[config.mk]
export PLATFORM = ihp-sg13g2
export DESIGN_NAME = baud_tick_gen_flat
export DESIGN_NICKNAME = d
export VERILOG_FILES = /design/src/rtl/baud_tick_if.sv /design/src/rtl/baud_tick_gen.sv /design/src/flat_wrapper.sv
export SDC_FILE = /design/constraint.sdc
export NUM_CORES = 1
export LEC_CHECK = 0
export BUFFER_PORTS_ARGS = -buffer_cell sg13g2_buf_4
export CAP_MARGIN = 25
export CORE_MARGIN = 20
export CORE_UTILIZATION = 57
export DETAILED_ROUTE_END_ITERATION = 12
export PLACE_DENSITY = 0.82
export SYNTH_ARGS = -nofsm -noshare
export SYNTH_HDL_FRONTEND = slang
export SYNTH_SLANG_ARGS = --single-unit
[constraint.sdc]
create_clock -name clk -period 1.8 [get_ports clk]
set_input_delay 0.09 -clock clk [delete_from_list [all_inputs] [get_ports clk]]
set_output_delay 0.09 -clock clk [all_outputs]
set_load 0.02 [all_outputs]
[src/rtl/baud_tick_if.sv]
// baud_tick_if: control/status bundle between a baud tick generator and its user
//   enable, clear, load, divisor : driven by the master (controller)
//   s_tick, bit_tick, div_err    : one-cycle pulses driven by the generator
//   div_count, ovs_count         : live counter values driven by the generator
interface baud_tick_if #(
    parameter int DIV_BITS = 11,
    parameter int OVS_BITS = 4
);
    logic                enable;
    logic                clear;
    logic                load;
    logic [DIV_BITS-1:0] divisor;
    logic                s_tick;
    logic                bit_tick;
    logic                div_err;
    logic [DIV_BITS-1:0] div_count;
    logic [OVS_BITS-1:0] ovs_count;
    modport master (
        output enable, clear, load, divisor,
        input  s_tick, bit_tick, div_err, div_count, ovs_count
    );
    modport slave (
        input  enable, clear, load, divisor,
        output s_tick, bit_tick, div_err, div_count, ovs_count
    );
endinterface

[src/rtl/baud_tick_gen.sv]
// baud_tick_gen: programmable sample-tick divider with an oversample bit-tick stage
//   clk, reset_n : clock and asynchronous active-low reset
//   bus (slave)  : enable/clear/load/divisor in; s_tick/bit_tick/div_err/div_count/ovs_count out
module baud_tick_gen #(
    parameter int DIV_BITS    = 11,
    parameter int DEFAULT_DIV = 651,
    parameter int OVS         = 16,
    parameter int OVS_BITS    = 4
) (
    input logic       clk,
    input logic       reset_n,
    baud_tick_if.slave bus
);
    logic [DIV_BITS-1:0] div_reg;
    logic [DIV_BITS-1:0] div_count;
    logic [OVS_BITS-1:0] ovs_count;
    logic                div_err;
    logic                div_end;
    logic                ovs_end;
    logic                load_ok;
    logic                restart;
    logic                s_tick;
    always_comb begin
        div_end = div_count == div_reg - DIV_BITS'(1);
        ovs_end = ovs_count == OVS_BITS'(OVS - 1);
        load_ok = bus.load && (bus.divisor >= DIV_BITS'(2));
        restart = bus.clear || load_ok;
        // any load, even a rejected one, swallows the tick of its cycle
        s_tick  = reset_n && bus.enable && div_end && !bus.clear && !bus.load;
    end
    always_ff @(posedge clk or negedge reset_n) begin
        if (!reset_n) begin
            div_reg   <= DIV_BITS'(DEFAULT_DIV);
            div_count <= '0;
            ovs_count <= '0;
            div_err   <= 1'b0;
        end else begin
            div_err <= bus.load && !load_ok;
            if (load_ok) div_reg <= bus.divisor;
            if (restart) begin
                div_count <= '0;
                ovs_count <= '0;
            end else if (bus.enable) begin
                // a rejected load lets the divider wrap but the suppressed tick does not advance ovs
                div_count <= div_end ? '0 : div_count + DIV_BITS'(1);
                if (s_tick) ovs_count <= ovs_end ? '0 : ovs_count + OVS_BITS'(1);
            end
        end
    end
    assign bus.s_tick    = s_tick;
    assign bus.bit_tick  = s_tick && ovs_end;
    assign bus.div_err   = div_err;
    assign bus.div_count = div_count;
    assign bus.ovs_count = ovs_count;
endmodule

[src/flat_wrapper.sv]
// flat-port wrapper written by rule: the top's interface ports become plain ports
module baud_tick_gen_flat 
#(
    parameter int DIV_BITS    = 11,
    parameter int DEFAULT_DIV = 651,
    parameter int OVS         = 16,
    parameter int OVS_BITS    = 4
)
  (clk, reset_n, bus_enable, bus_clear, bus_load, bus_divisor, bus_s_tick, bus_bit_tick, bus_div_err, bus_div_count, bus_ovs_count);
  baud_tick_if #(.DIV_BITS(DIV_BITS), .OVS_BITS(OVS_BITS)) bus_i ();
  input logic clk;
  input logic reset_n;
  input wire logic [$bits(bus_i.enable)-1:0] bus_enable;
  input wire logic [$bits(bus_i.clear)-1:0] bus_clear;
  input wire logic [$bits(bus_i.load)-1:0] bus_load;
  input wire logic [$bits(bus_i.divisor)-1:0] bus_divisor;
  output wire logic [$bits(bus_i.s_tick)-1:0] bus_s_tick;
  output wire logic [$bits(bus_i.bit_tick)-1:0] bus_bit_tick;
  output wire logic [$bits(bus_i.div_err)-1:0] bus_div_err;
  output wire logic [$bits(bus_i.div_count)-1:0] bus_div_count;
  output wire logic [$bits(bus_i.ovs_count)-1:0] bus_ovs_count;
  assign bus_i.enable = bus_enable;
  assign bus_i.clear = bus_clear;
  assign bus_i.load = bus_load;
  assign bus_i.divisor = bus_divisor;
  assign bus_s_tick = bus_i.s_tick;
  assign bus_bit_tick = bus_i.bit_tick;
  assign bus_div_err = bus_i.div_err;
  assign bus_div_count = bus_i.div_count;
  assign bus_ovs_count = bus_i.ovs_count;
  baud_tick_gen #(.DIV_BITS(DIV_BITS), .DEFAULT_DIV(DEFAULT_DIV), .OVS(OVS), .OVS_BITS(OVS_BITS)) u_core (.clk(clk), .reset_n(reset_n), .bus(bus_i));
endmodule
==> flow_summary.yaml, run 1 <==
critical_path:
  r2r.worst_path.cells: 7
  regToRegEndpoint: "u_core.bus.div_count[2]$_DFFE_PN0P_"
  crit_chain: "xnor2_1 -> mux2_1 -> a22oi_1 -> and4_1 -> and4_1 -> buf_2 -> nor3_2"
  worstPathArrival_ns: 1.78
  slowest_delay_ns: 0.26
  crit_top_cell: "and4_1"
  crit_fanout: 8
  worstSetupPathType: "register to register"
  rr_startpoint: "u_core.bus.div_count[5]$_DFFE_PN0P_"
  start_kind: "register"
  crit_end: "u_core.bus.div_count[2]$_DFFE_PN0P_"
  cp_slowest_cell: "dfrbpq_1"
  critPathRequiredTime_ns: 1.87
  startpoint: "u_core.bus.div_count[5]$_DFFE_PN0P_"
  end_kind: "register"
  r2r_setup_slack_ns: 0.09
clock_tree:
  postCtsHoldBufs: 0
  cts-root-buf: "buf_4"
  clk_pin_slew_ns: 0.05
  cts.sinks: 27
  clock_path_buffers: 2
  cts_buffers: 5
  postCtsSetupBuffers: 0
  htreeDepth: 2
  cts_tree: "done"
  clock_latency_ns: 0.20
detailed_routing:
  vias: 1530
  wl_per_cell_um: 27.8
  firstDrtPassIters: 4
  totalWireLength_um: 6430
  drc: 0
  drt-initial-drc-count: 68
  ant_nets: 0
  post_drt_via_cell_ratio: 6.62
sta:
  grt_setup_unrepaired: "false"
  finalSetupViolCount: 0
  hold_violations: 0
  worst_clock_skew_ns: 0.00427
  finalMaxSlewViolations: 0
  finalWorstPathRequiredPeriod_ns: 1.71
  slew_headroom_pct: 88.4
  holdWs_ns: 0.0503
  finalCritPeriodShare_pct: 95.2
  drv_fanout: 0
  tightest_slew_ns: 0.290
  fmax_mhz: 583
  timing.setup.tns_ns: 0
synthesis:
  yosysWarnings: 1
  yosys_register_bits: 27
  ys_top_cells_by_area: "dfrbpq_1 41%, mux2_1 6.8%, nor3_2 5.6%"
  yosys.cell_types.count: 31
  ys_seq_area_share_pct: 41.1
  netlist_area_um2: 3220
  yosysTopAreaCell: "dfrbpq_1"
  synthesis.nets: 207
  synth_top_area_share_pct: 41.1
  synth_flop_cell: "dfrbpq_1"
  syn_area_per_cell_um2: 16.8
  postSynthCellCount: 191
die:
  initial_core_util_pct: 59.8
  die-area_um2: 13200
  pin_count: 34
  floorplan.rows: 19
  well_tap_count: 0
  core_area_um2: 5380
  die_x_um: 115
  die_h_um: 115
global_route:
  grt_usage_pct: 7.12
  grt_start_max_net_pins: 9
  antenna_found_initial: 0
  gr-total-overflow: 0
  grt_pass1_vias: 1603
  grt_first_pass_wirelength_um: 10200
power:
  power.share.sequential_pct: 70.4
  power_mw: 1.21
  combPwrFrac_pct: 10.8
  clock_power_share_pct: 18.8
  cell_internal_pwr_mw: 0.998
  p_leak_nw: 125
  netSwitchingPower_mw: 0.214
  ir_worst_vdd_v: 0.00310
  power-per-cell-area_nw_per_um2: 325
  switching_share_pct: 17.6
cells_and_area:
  fillers: 268
  num-nets-final: 248
  drive_above_1_share_pct: 24.7
  final_cell_area_um2: 3730
  area_delta_synth_final_pct: 15.9
  antenna_cells: 0
placement:
  post-dp-hpwl_um: 5200
  portBuffers: 33
  place_congestion: 0.515
  postPlaceCellArea_um2: 3650
worst_hold_path:
  holdCritPathClass: "input port to register"
  hp-start: "bus_divisor[7]"
  holdPathStages: 2
flow_run:
  max_cap_violations: 0
run_status:
  status: "finished, final reports clean"
synth_stat cells, types with 4 or more instances:
master and count:
dfrbpq_1 27, nor2_1 14, nand4_1 13, and2_1 12, mux2_1 12, nor3_2 11, xnor2_1 10, xor2_1 10
inv_1 9, nand2_1 9, nor3_1 8, o21ai_1 8, and4_1 7, nand3_1 6, a22oi_1 4, or4_1 4
cells by family (layout without fill, tap and decap cells):
group	Yosys count	after routing	share of synthesized area, %
AO/OA/AOI/OAI	16	16	4.85
XOR/XNOR	20	20	9.03
buffers and inverters	16	56	4.85
flip-flops	27	27	41.1
multiplexers	13	13	7.39
AND/OR/NAND/NOR	99	99	32.7
metrics by stage:
stage	worst slack (ns)	utilization (%)	cells
final	0.0859	69.3	231
after global routing	0.000111	69.3	231
after CTS	0.0616	69.3	231
after floorplan	0.382	-	191
after global placement	0.269	67.8	225
after detailed placement	0.146	67.8	225
timing repair:
action                                  in CTS  in global routing
gates resized for setup                      0                  1
endpoints found under the setup margin       0                  1
endpoints found under the hold margin        0                  0
how the worst min path moves through the flow:
stage	to	slack, ns
global route	u_core.div_reg[0]$_DFFE_PN1P_	0.04
global placement	u_core.div_reg[0]$_DFFE_PN1P_	0.25
detailed placement	u_core.div_reg[7]$_DFFE_PN1P_	0.25
floorplan	u_core.div_reg[9]$_DFFE_PN1P_	0.17
CTS	u_core.div_reg[7]$_DFFE_PN1P_	0.04
finish	u_core.div_reg[7]$_DFFE_PN1P_	0.05
cell usage in the layout, fill, tap and decap left out, drive strengths merged, types with 3 or more instances in the layout:
master / netlist / final
buf: 7 / 46
dfrbpq: 27 / 27
nor3: 19 / 19
nor2: 14 / 14
nand4: 13 / 13
mux2: 13 / 13
and2: 12 / 12
nand2: 11 / 11
xnor2: 10 / 10
inv: 9 / 10
xor2: 10 / 10
o21ai: 8 / 8
and4: 7 / 7
nand3: 6 / 6
or4: 4 / 4
a22oi: 4 / 4
nor2b: 4 / 4
nand2b: 4 / 4
a21oi: 3 / 3
metal layers:
layer / global-route usage, % / vias to the layer above / wire (µm)
Metal4: 0.260 / 2 / 260
Metal1: - / 786 / -
Metal2: 18.3 / 698 / 3490
Metal3: 10.9 / 44 / 2680
Metal5: 0 / - / 2
critical path: cells and delay by family (launching register included):
family                 cells  cell delay [ns]
flip-flops                 1             0.26
XOR/XNOR                   1             0.26
buffers and inverters      1             0.18
multiplexers               1             0.22
AO/OA/AOI/OAI              1             0.10
AND/OR/NAND/NOR            3             0.57
power by group through the flow:
| stage | Combinational, mW | Clock [mW] | Sequential [mW] |
|---|---|---|---|
| floorplan | 0.0785 | 0 | 0.859 |
| global placement | 0.123 | 0 | 0.862 |
| detailed placement | 0.129 | 0 | 0.864 |
| CTS | 0.129 | 0.233 | 0.853 |
| global route | 0.141 | 0.257 | 0.855 |
| finish | 0.131 | 0.228 | 0.854 |
final cells by class:
| type | count | area (µm²) | area share, % |
|---|---|---|---|
| clock buffer | 5 | 72.6 | 1.95 |
| clock inverter | 1 | 5.44 | 0.146 |
| inverter | 9 | 49.0 | 1.31 |
| multi-input combinational | 148 | 1740 | 46.6 |
| sequential | 27 | 1320 | 35.5 |
| timing repair buffer | 41 | 539 | 14.5 |
(Power assumes the default switching activity.)
==> inputs of run 2 (changes only) <==
--- a/config.mk
+++ b/config.mk
@@ -11,6 +11,7 @@
 export CORE_UTILIZATION = 57
 export DETAILED_ROUTE_END_ITERATION = 12
 export PLACE_DENSITY = 0.82
+export REMOVE_ABC_BUFFERS = 1
 export SYNTH_ARGS = -nofsm -noshare
 export SYNTH_HDL_FRONTEND = slang
 export SYNTH_SLANG_ARGS = --single-unit
==> flow_summary.yaml, run 2 (synthesis gave the netlist of run 1 again) <==
cells_and_area:
  layout_commonest_cell: "buf_4"
  drive_above_1_share_pct: 24.7
  layout_common_cells: "38 x buf_4, 27 x dfrbpq_1, 14 x nor2_1, 13 x nand4_1"
  final_util_pct: 69.9
  antenna_cells: 0
  instances_no_fill: 235
  multi_input_area_um2: 1740
  num-nets-final: 252
  final_cell_area_um2: 3760
  regArea_um2: 1320
  area_delta_synth_final_pct: 16.9
  fillers: 247
sta:
  finalMaxSlewViolations: 0
  timing.setup.tns_ns: 0
  fmax_mhz: 590
  grt_setup_unrepaired: "false"
  finalWorstPathRequiredPeriod_ns: 1.69
  drv_fanout: 0
  slew_headroom_pct: 88.0
  tightest_slew_ns: 0.301
  holdWs_ns: 0.0450
  setup_ws_ns: 0.106
  worst_clock_skew_ns: 0.00125
  hold_violations: 0
  finalCritPeriodShare_pct: 94.1
  finalSetupViolCount: 0
detailed_routing:
  totalWireLength_um: 6550
  drc: 0
  post_drt_via_cell_ratio: 6.80
  vias: 1597
  wl_per_cell_um: 27.9
  dr_wl_metal3_um: 2830
  wl_metal4_um: 321
  drt-initial-drc-count: 94
  firstDrtPassIters: 4
  ant_nets: 0
  wl_metal2_um: 3350
clock_tree:
  clock_path_buffers: 2
  cts_tree: "done"
  cts_buffers: 5
  postCtsHoldBufs: 0
  clk_pin_slew_ns: 0.05
  cts-root-buf: "buf_4"
  cts.sinks: 27
  clock_latency_ns: 0.19
  htreeDepth: 2
global_route:
  grt_pass1_vias: 1612
  gr-total-overflow: 0
  grt_start_max_net_pins: 9
  grt_first_pass_wirelength_um: 10500
  antenna_found_initial: 0
  grt_usage_pct: 7.27
power:
  ir_worst_vdd_v: 0.00308
  power-per-cell-area_nw_per_um2: 323
  power_mw: 1.22
  p_leak_nw: 127
critical_path:
  crit_fanout: 7
  worstSetupPathType: "register to output port"
  end_kind: "output port"
  start_kind: "register"
  critPathRequiredTime_ns: 1.71
  worstPathArrival_ns: 1.60
placement:
  place_congestion: 0.539
  detailedPlace.worstSlack_ns: 0.175
  post-place-cells: 227
  portBuffers: 33
  postPlaceCellArea_um2: 3660
  post-dp-hpwl_um: 5250
flow_run:
  max_cap_violations: 0
die:
  well_tap_count: 0
  core_area_um2: 5380
  die_x_um: 115
  pin_count: 34
  floorplan.rows: 19
  die-area_um2: 13200
  initial_core_util_pct: 59.8
  die_h_um: 115
worst_hold_path:
  holdCritPathClass: "input port to register"
run_status:
  status: "finished, final reports clean"
-- run 2: cell count changes in the layout (fill, tap and decap cells not counted) --
| cell | previous run | this run |
|---|---|---|
| buf_1 | 7 | 11 |
| and2_1 | 12 | 11 |
| and2_2 | 0 | 1 |
-- run 2: area by class of cell --
class                           count  area share [%]
Timing Repair Buffer               45            15.1
Clock inverter                      1           0.145
Clock buffer                        5            1.93
Sequential cell                    27            35.2
Multi-Input combinational cell    148            46.3
Inverter                            9            1.30
-- run 2: worst paths after layout --
check                                               startpoint                             endpoint  slack, ns  cells past startpoint
max                              u_core.div_reg[4]$_DFFE_PN0P_                           bus_s_tick       0.11                      8
min                                             bus_divisor[0]        u_core.div_reg[0]$_DFFE_PN1P_       0.04                      2
max reg2reg                u_core.bus.div_count[5]$_DFFE_PN0P_  u_core.bus.div_count[7]$_DFFE_PN0P_       0.12                      7
min reg2reg                      u_core.div_reg[9]$_DFFE_PN1P_        u_core.div_reg[9]$_DFFE_PN1P_       0.33                      2
max in group asynchronous                              reset_n  u_core.bus.div_count[8]$_DFFE_PN0P_       0.94                      4
min in group asynchronous                              reset_n  u_core.bus.ovs_count[3]$_DFFE_PN0P_       0.31                      2
-- run 2: what timing repair did --
item                                    4_1_cts  5_1_grt
endpoints found under the setup margin        0        1
resized for setup                             0        2
setup buffers                                 0        2
-- run 2: critical path, cell delays in order, from the launching register on --
cell	delay, ns
dfrbpq_1	0.23
nor3_2	0.18
nand4_1	0.20
mux2_2	0.22
and2_1	0.10
nand4_1	0.18
buf_1	0.11
nor2_1	0.07
buf_4	0.12
-- run 2: where the power goes --
part / internal, mW / switching (mW)
clock network: 0.105 / 0.126
logic: 0.0646 / 0.0687
registers: 0.831 / 0.0201
total: 1.00 / 0.215
-- run 2: metal layers --
| layer | track usage, % | share of wire, % |
|---|---|---|
| Metal5 | 0 | 0.69 |
| Metal2 | 18.8 | 51 |
| Metal4 | 0.409 | 4.9 |
| Metal3 | 10.9 | 43 |
==> inputs of run 3 (changes only) <==
--- a/config.mk
+++ b/config.mk
@@ -9,8 +9,10 @@
 export CAP_MARGIN = 25
 export CORE_MARGIN = 20
 export CORE_UTILIZATION = 57
+export CTS_BUF_LIST = sg13g2_buf_8 sg13g2_buf_16
 export DETAILED_ROUTE_END_ITERATION = 12
-export PLACE_DENSITY = 0.82
+export HOLD_SLACK_MARGIN = 0.02
+export PLACE_DENSITY = 0.83
 export REMOVE_ABC_BUFFERS = 1
 export SYNTH_ARGS = -nofsm -noshare
 export SYNTH_HDL_FRONTEND = slang
==> flow_summary.yaml, run 3 (synthesis gave the netlist of run 1 again) <==
run_status:
  status: "finished, final reports clean"
sta:
  drv_fanout: 0
  timing.setup.tns_ns: 0
  grt_setup_unrepaired: "false"
  finalWorstPathRequiredPeriod_ns: 1.69
  finalSetupViolCount: 0
  hold_violations: 0
  worst_clock_skew_ns: 0.00220
  slew_headroom_pct: 87.6
  finalCritPeriodShare_pct: 94.1
  finalMaxSlewViolations: 0
  holdWs_ns: 0.101
  tightest_slew_ns: 0.310
  fmax_mhz: 591
cells_and_area:
  layout_commonest_cell: "buf_4"
  area_delta_synth_final_pct: 17.5
  antenna_cells: 0
  drive_above_1_share_pct: 24.1
  fillers: 229
  num-nets-final: 249
  layout_common_cells: "33 x buf_4, 27 x dfrbpq_1, 14 x nor2_1, 13 x nand4_1"
detailed_routing:
  vias: 1553
  totalWireLength_um: 6440
  drt-initial-drc-count: 143
  wl_per_cell_um: 27.7
  ant_nets: 0
  post_drt_via_cell_ratio: 6.69
  drc: 0
  firstDrtPassIters: 4
global_route:
  grt_usage_pct: 6.95
  grt_start_max_net_pins: 9
  antenna_found_initial: 0
  grt_pass1_vias: 1552
  grt_first_pass_wirelength_um: 10000
  gr-total-overflow: 0
clock_tree:
  cts-root-buf: "buf_8"
  clock_latency_ns: 0.14
  clock_path_buffers: 2
  cts.sinks: 27
  clk_pin_slew_ns: 0.03
  postCtsHoldBufs: 0
  postCtsSetupBuffers: 0
  htreeDepth: 2
  post_cts_resized: 0
  cts_tree: "done"
  cts_buffers: 5
worst_hold_path:
  hp-start: "bus_divisor[0]"
  holdCritPathClass: "input port to register"
die:
  die_x_um: 115
  die-area_um2: 13200
  initial_core_util_pct: 59.8
  core_area_um2: 5380
  well_tap_count: 0
  floorplan.rows: 19
  die_h_um: 115
  pin_count: 34
power:
  power.share.sequential_pct: 64.2
  ir_worst_vdd_v: 0.00283
  cell_internal_pwr_mw: 1.10
  switching_share_pct: 17.1
  clock_power_share_pct: 26.0
  netSwitchingPower_mw: 0.228
  combPwrFrac_pct: 9.8
  power-per-cell-area_nw_per_um2: 353
  p_leak_nw: 129
critical_path:
  r2r.worst_path.cells: 7
  rr_startpoint: "u_core.bus.div_count[5]$_DFFE_PN0P_"
  start_kind: "register"
  r2r_setup_slack_ns: 0.14
  worstSetupPathType: "register to output port"
  crit_end: "bus_bit_tick"
  startpoint: "u_core.div_reg[4]$_DFFE_PN0P_"
  end_kind: "output port"
  regToRegEndpoint: "u_core.bus.div_count[8]$_DFFE_PN0P_"
  critPathRequiredTime_ns: 1.71
  crit_fanout: 7
  worstPathArrival_ns: 1.60
placement:
  portBuffers: 33
  post-dp-hpwl_um: 5220
  place_congestion: 0.530
flow_run:
  max_cap_violations: 0
## run 3: changes by cell type in the layout (fill, tap and decap cells not counted), sizes merged
cell / before / now
buf: 50 / 47
## run 3: worst min path at each step
stage	end	slack, ns	cells after the start
2_1_floorplan	u_core.div_reg[9]$_DFFE_PN1P_	0.17	1
3_3_place_gp	u_core.div_reg[0]$_DFFE_PN1P_	0.25	2
3_5_place_dp	u_core.div_reg[0]$_DFFE_PN1P_	0.25	2
4_1_cts	u_core.div_reg[0]$_DFFE_PN1P_	0.09	2
5_1_grt	u_core.div_reg[0]$_DFFE_PN1P_	0.1	2
6_report	u_core.div_reg[0]$_DFFE_PN1P_	0.10	2
## run 3: area by class of cell
class | instances | area [µm²] | share of cell area (%)
Multi-Input combinational cell | 148 | 1740 | 46.0
Sequential cell | 27 | 1320 | 35.0
Timing Repair Buffer | 42 | 546 | 14.5
Clock buffer | 5 | 118 | 3.12
Inverter | 9 | 49.0 | 1.30
Clock inverter | 1 | 5.44 | 0.144
## run 3: metrics by stage
step,worst slack (ns),instances,area [µm²],util (%),total power [mW]
5_1_grt,0.0169,232,3780,70.2,1.37
3_5_place_dp,0.184,226,3650,67.9,0.992
6_report,0.107,232,3780,70.2,1.33
2_1_floorplan,0.301,184,3110,-,0.933
3_3_place_gp,0.276,226,3650,67.9,0.983
4_1_cts,0.117,232,3780,70.2,1.34
## run 3: routing by layer
| layer | wire, µm | part of all wire (%) | vias to the layer above | global-route usage (%) |
|---|---|---|---|---|
| Metal5 | 0 | 0 | - | 0 |
| Metal4 | 244 | 3.8 | 0 | 0.186 |
| Metal3 | 2740 | 43 | 49 | 10.5 |
| Metal2 | 3450 | 54 | 721 | 18.1 |
| Metal1 | - | - | 783 | - |
## run 3: worst max-delay path: stages (launching register included)
cell and delay, ns:
dfrbpq_1 0.22, buf_1 0.14, or4_1 0.23, or4_1 0.20
nand3_1 0.15, nand4_1 0.22, nor3_1 0.16, buf_4 0.14
## run 3: power groups by stage
stage / Sequential [mW] / Combinational, mW / Clock [mW]
after global routing: 0.858 / 0.141 / 0.370
after detailed placement: 0.863 / 0.129 / 0
after CTS: 0.856 / 0.130 / 0.352
after global placement: 0.861 / 0.122 / 0
final: 0.856 / 0.131 / 0.346
after floorplan: 0.859 / 0.0748 / 0
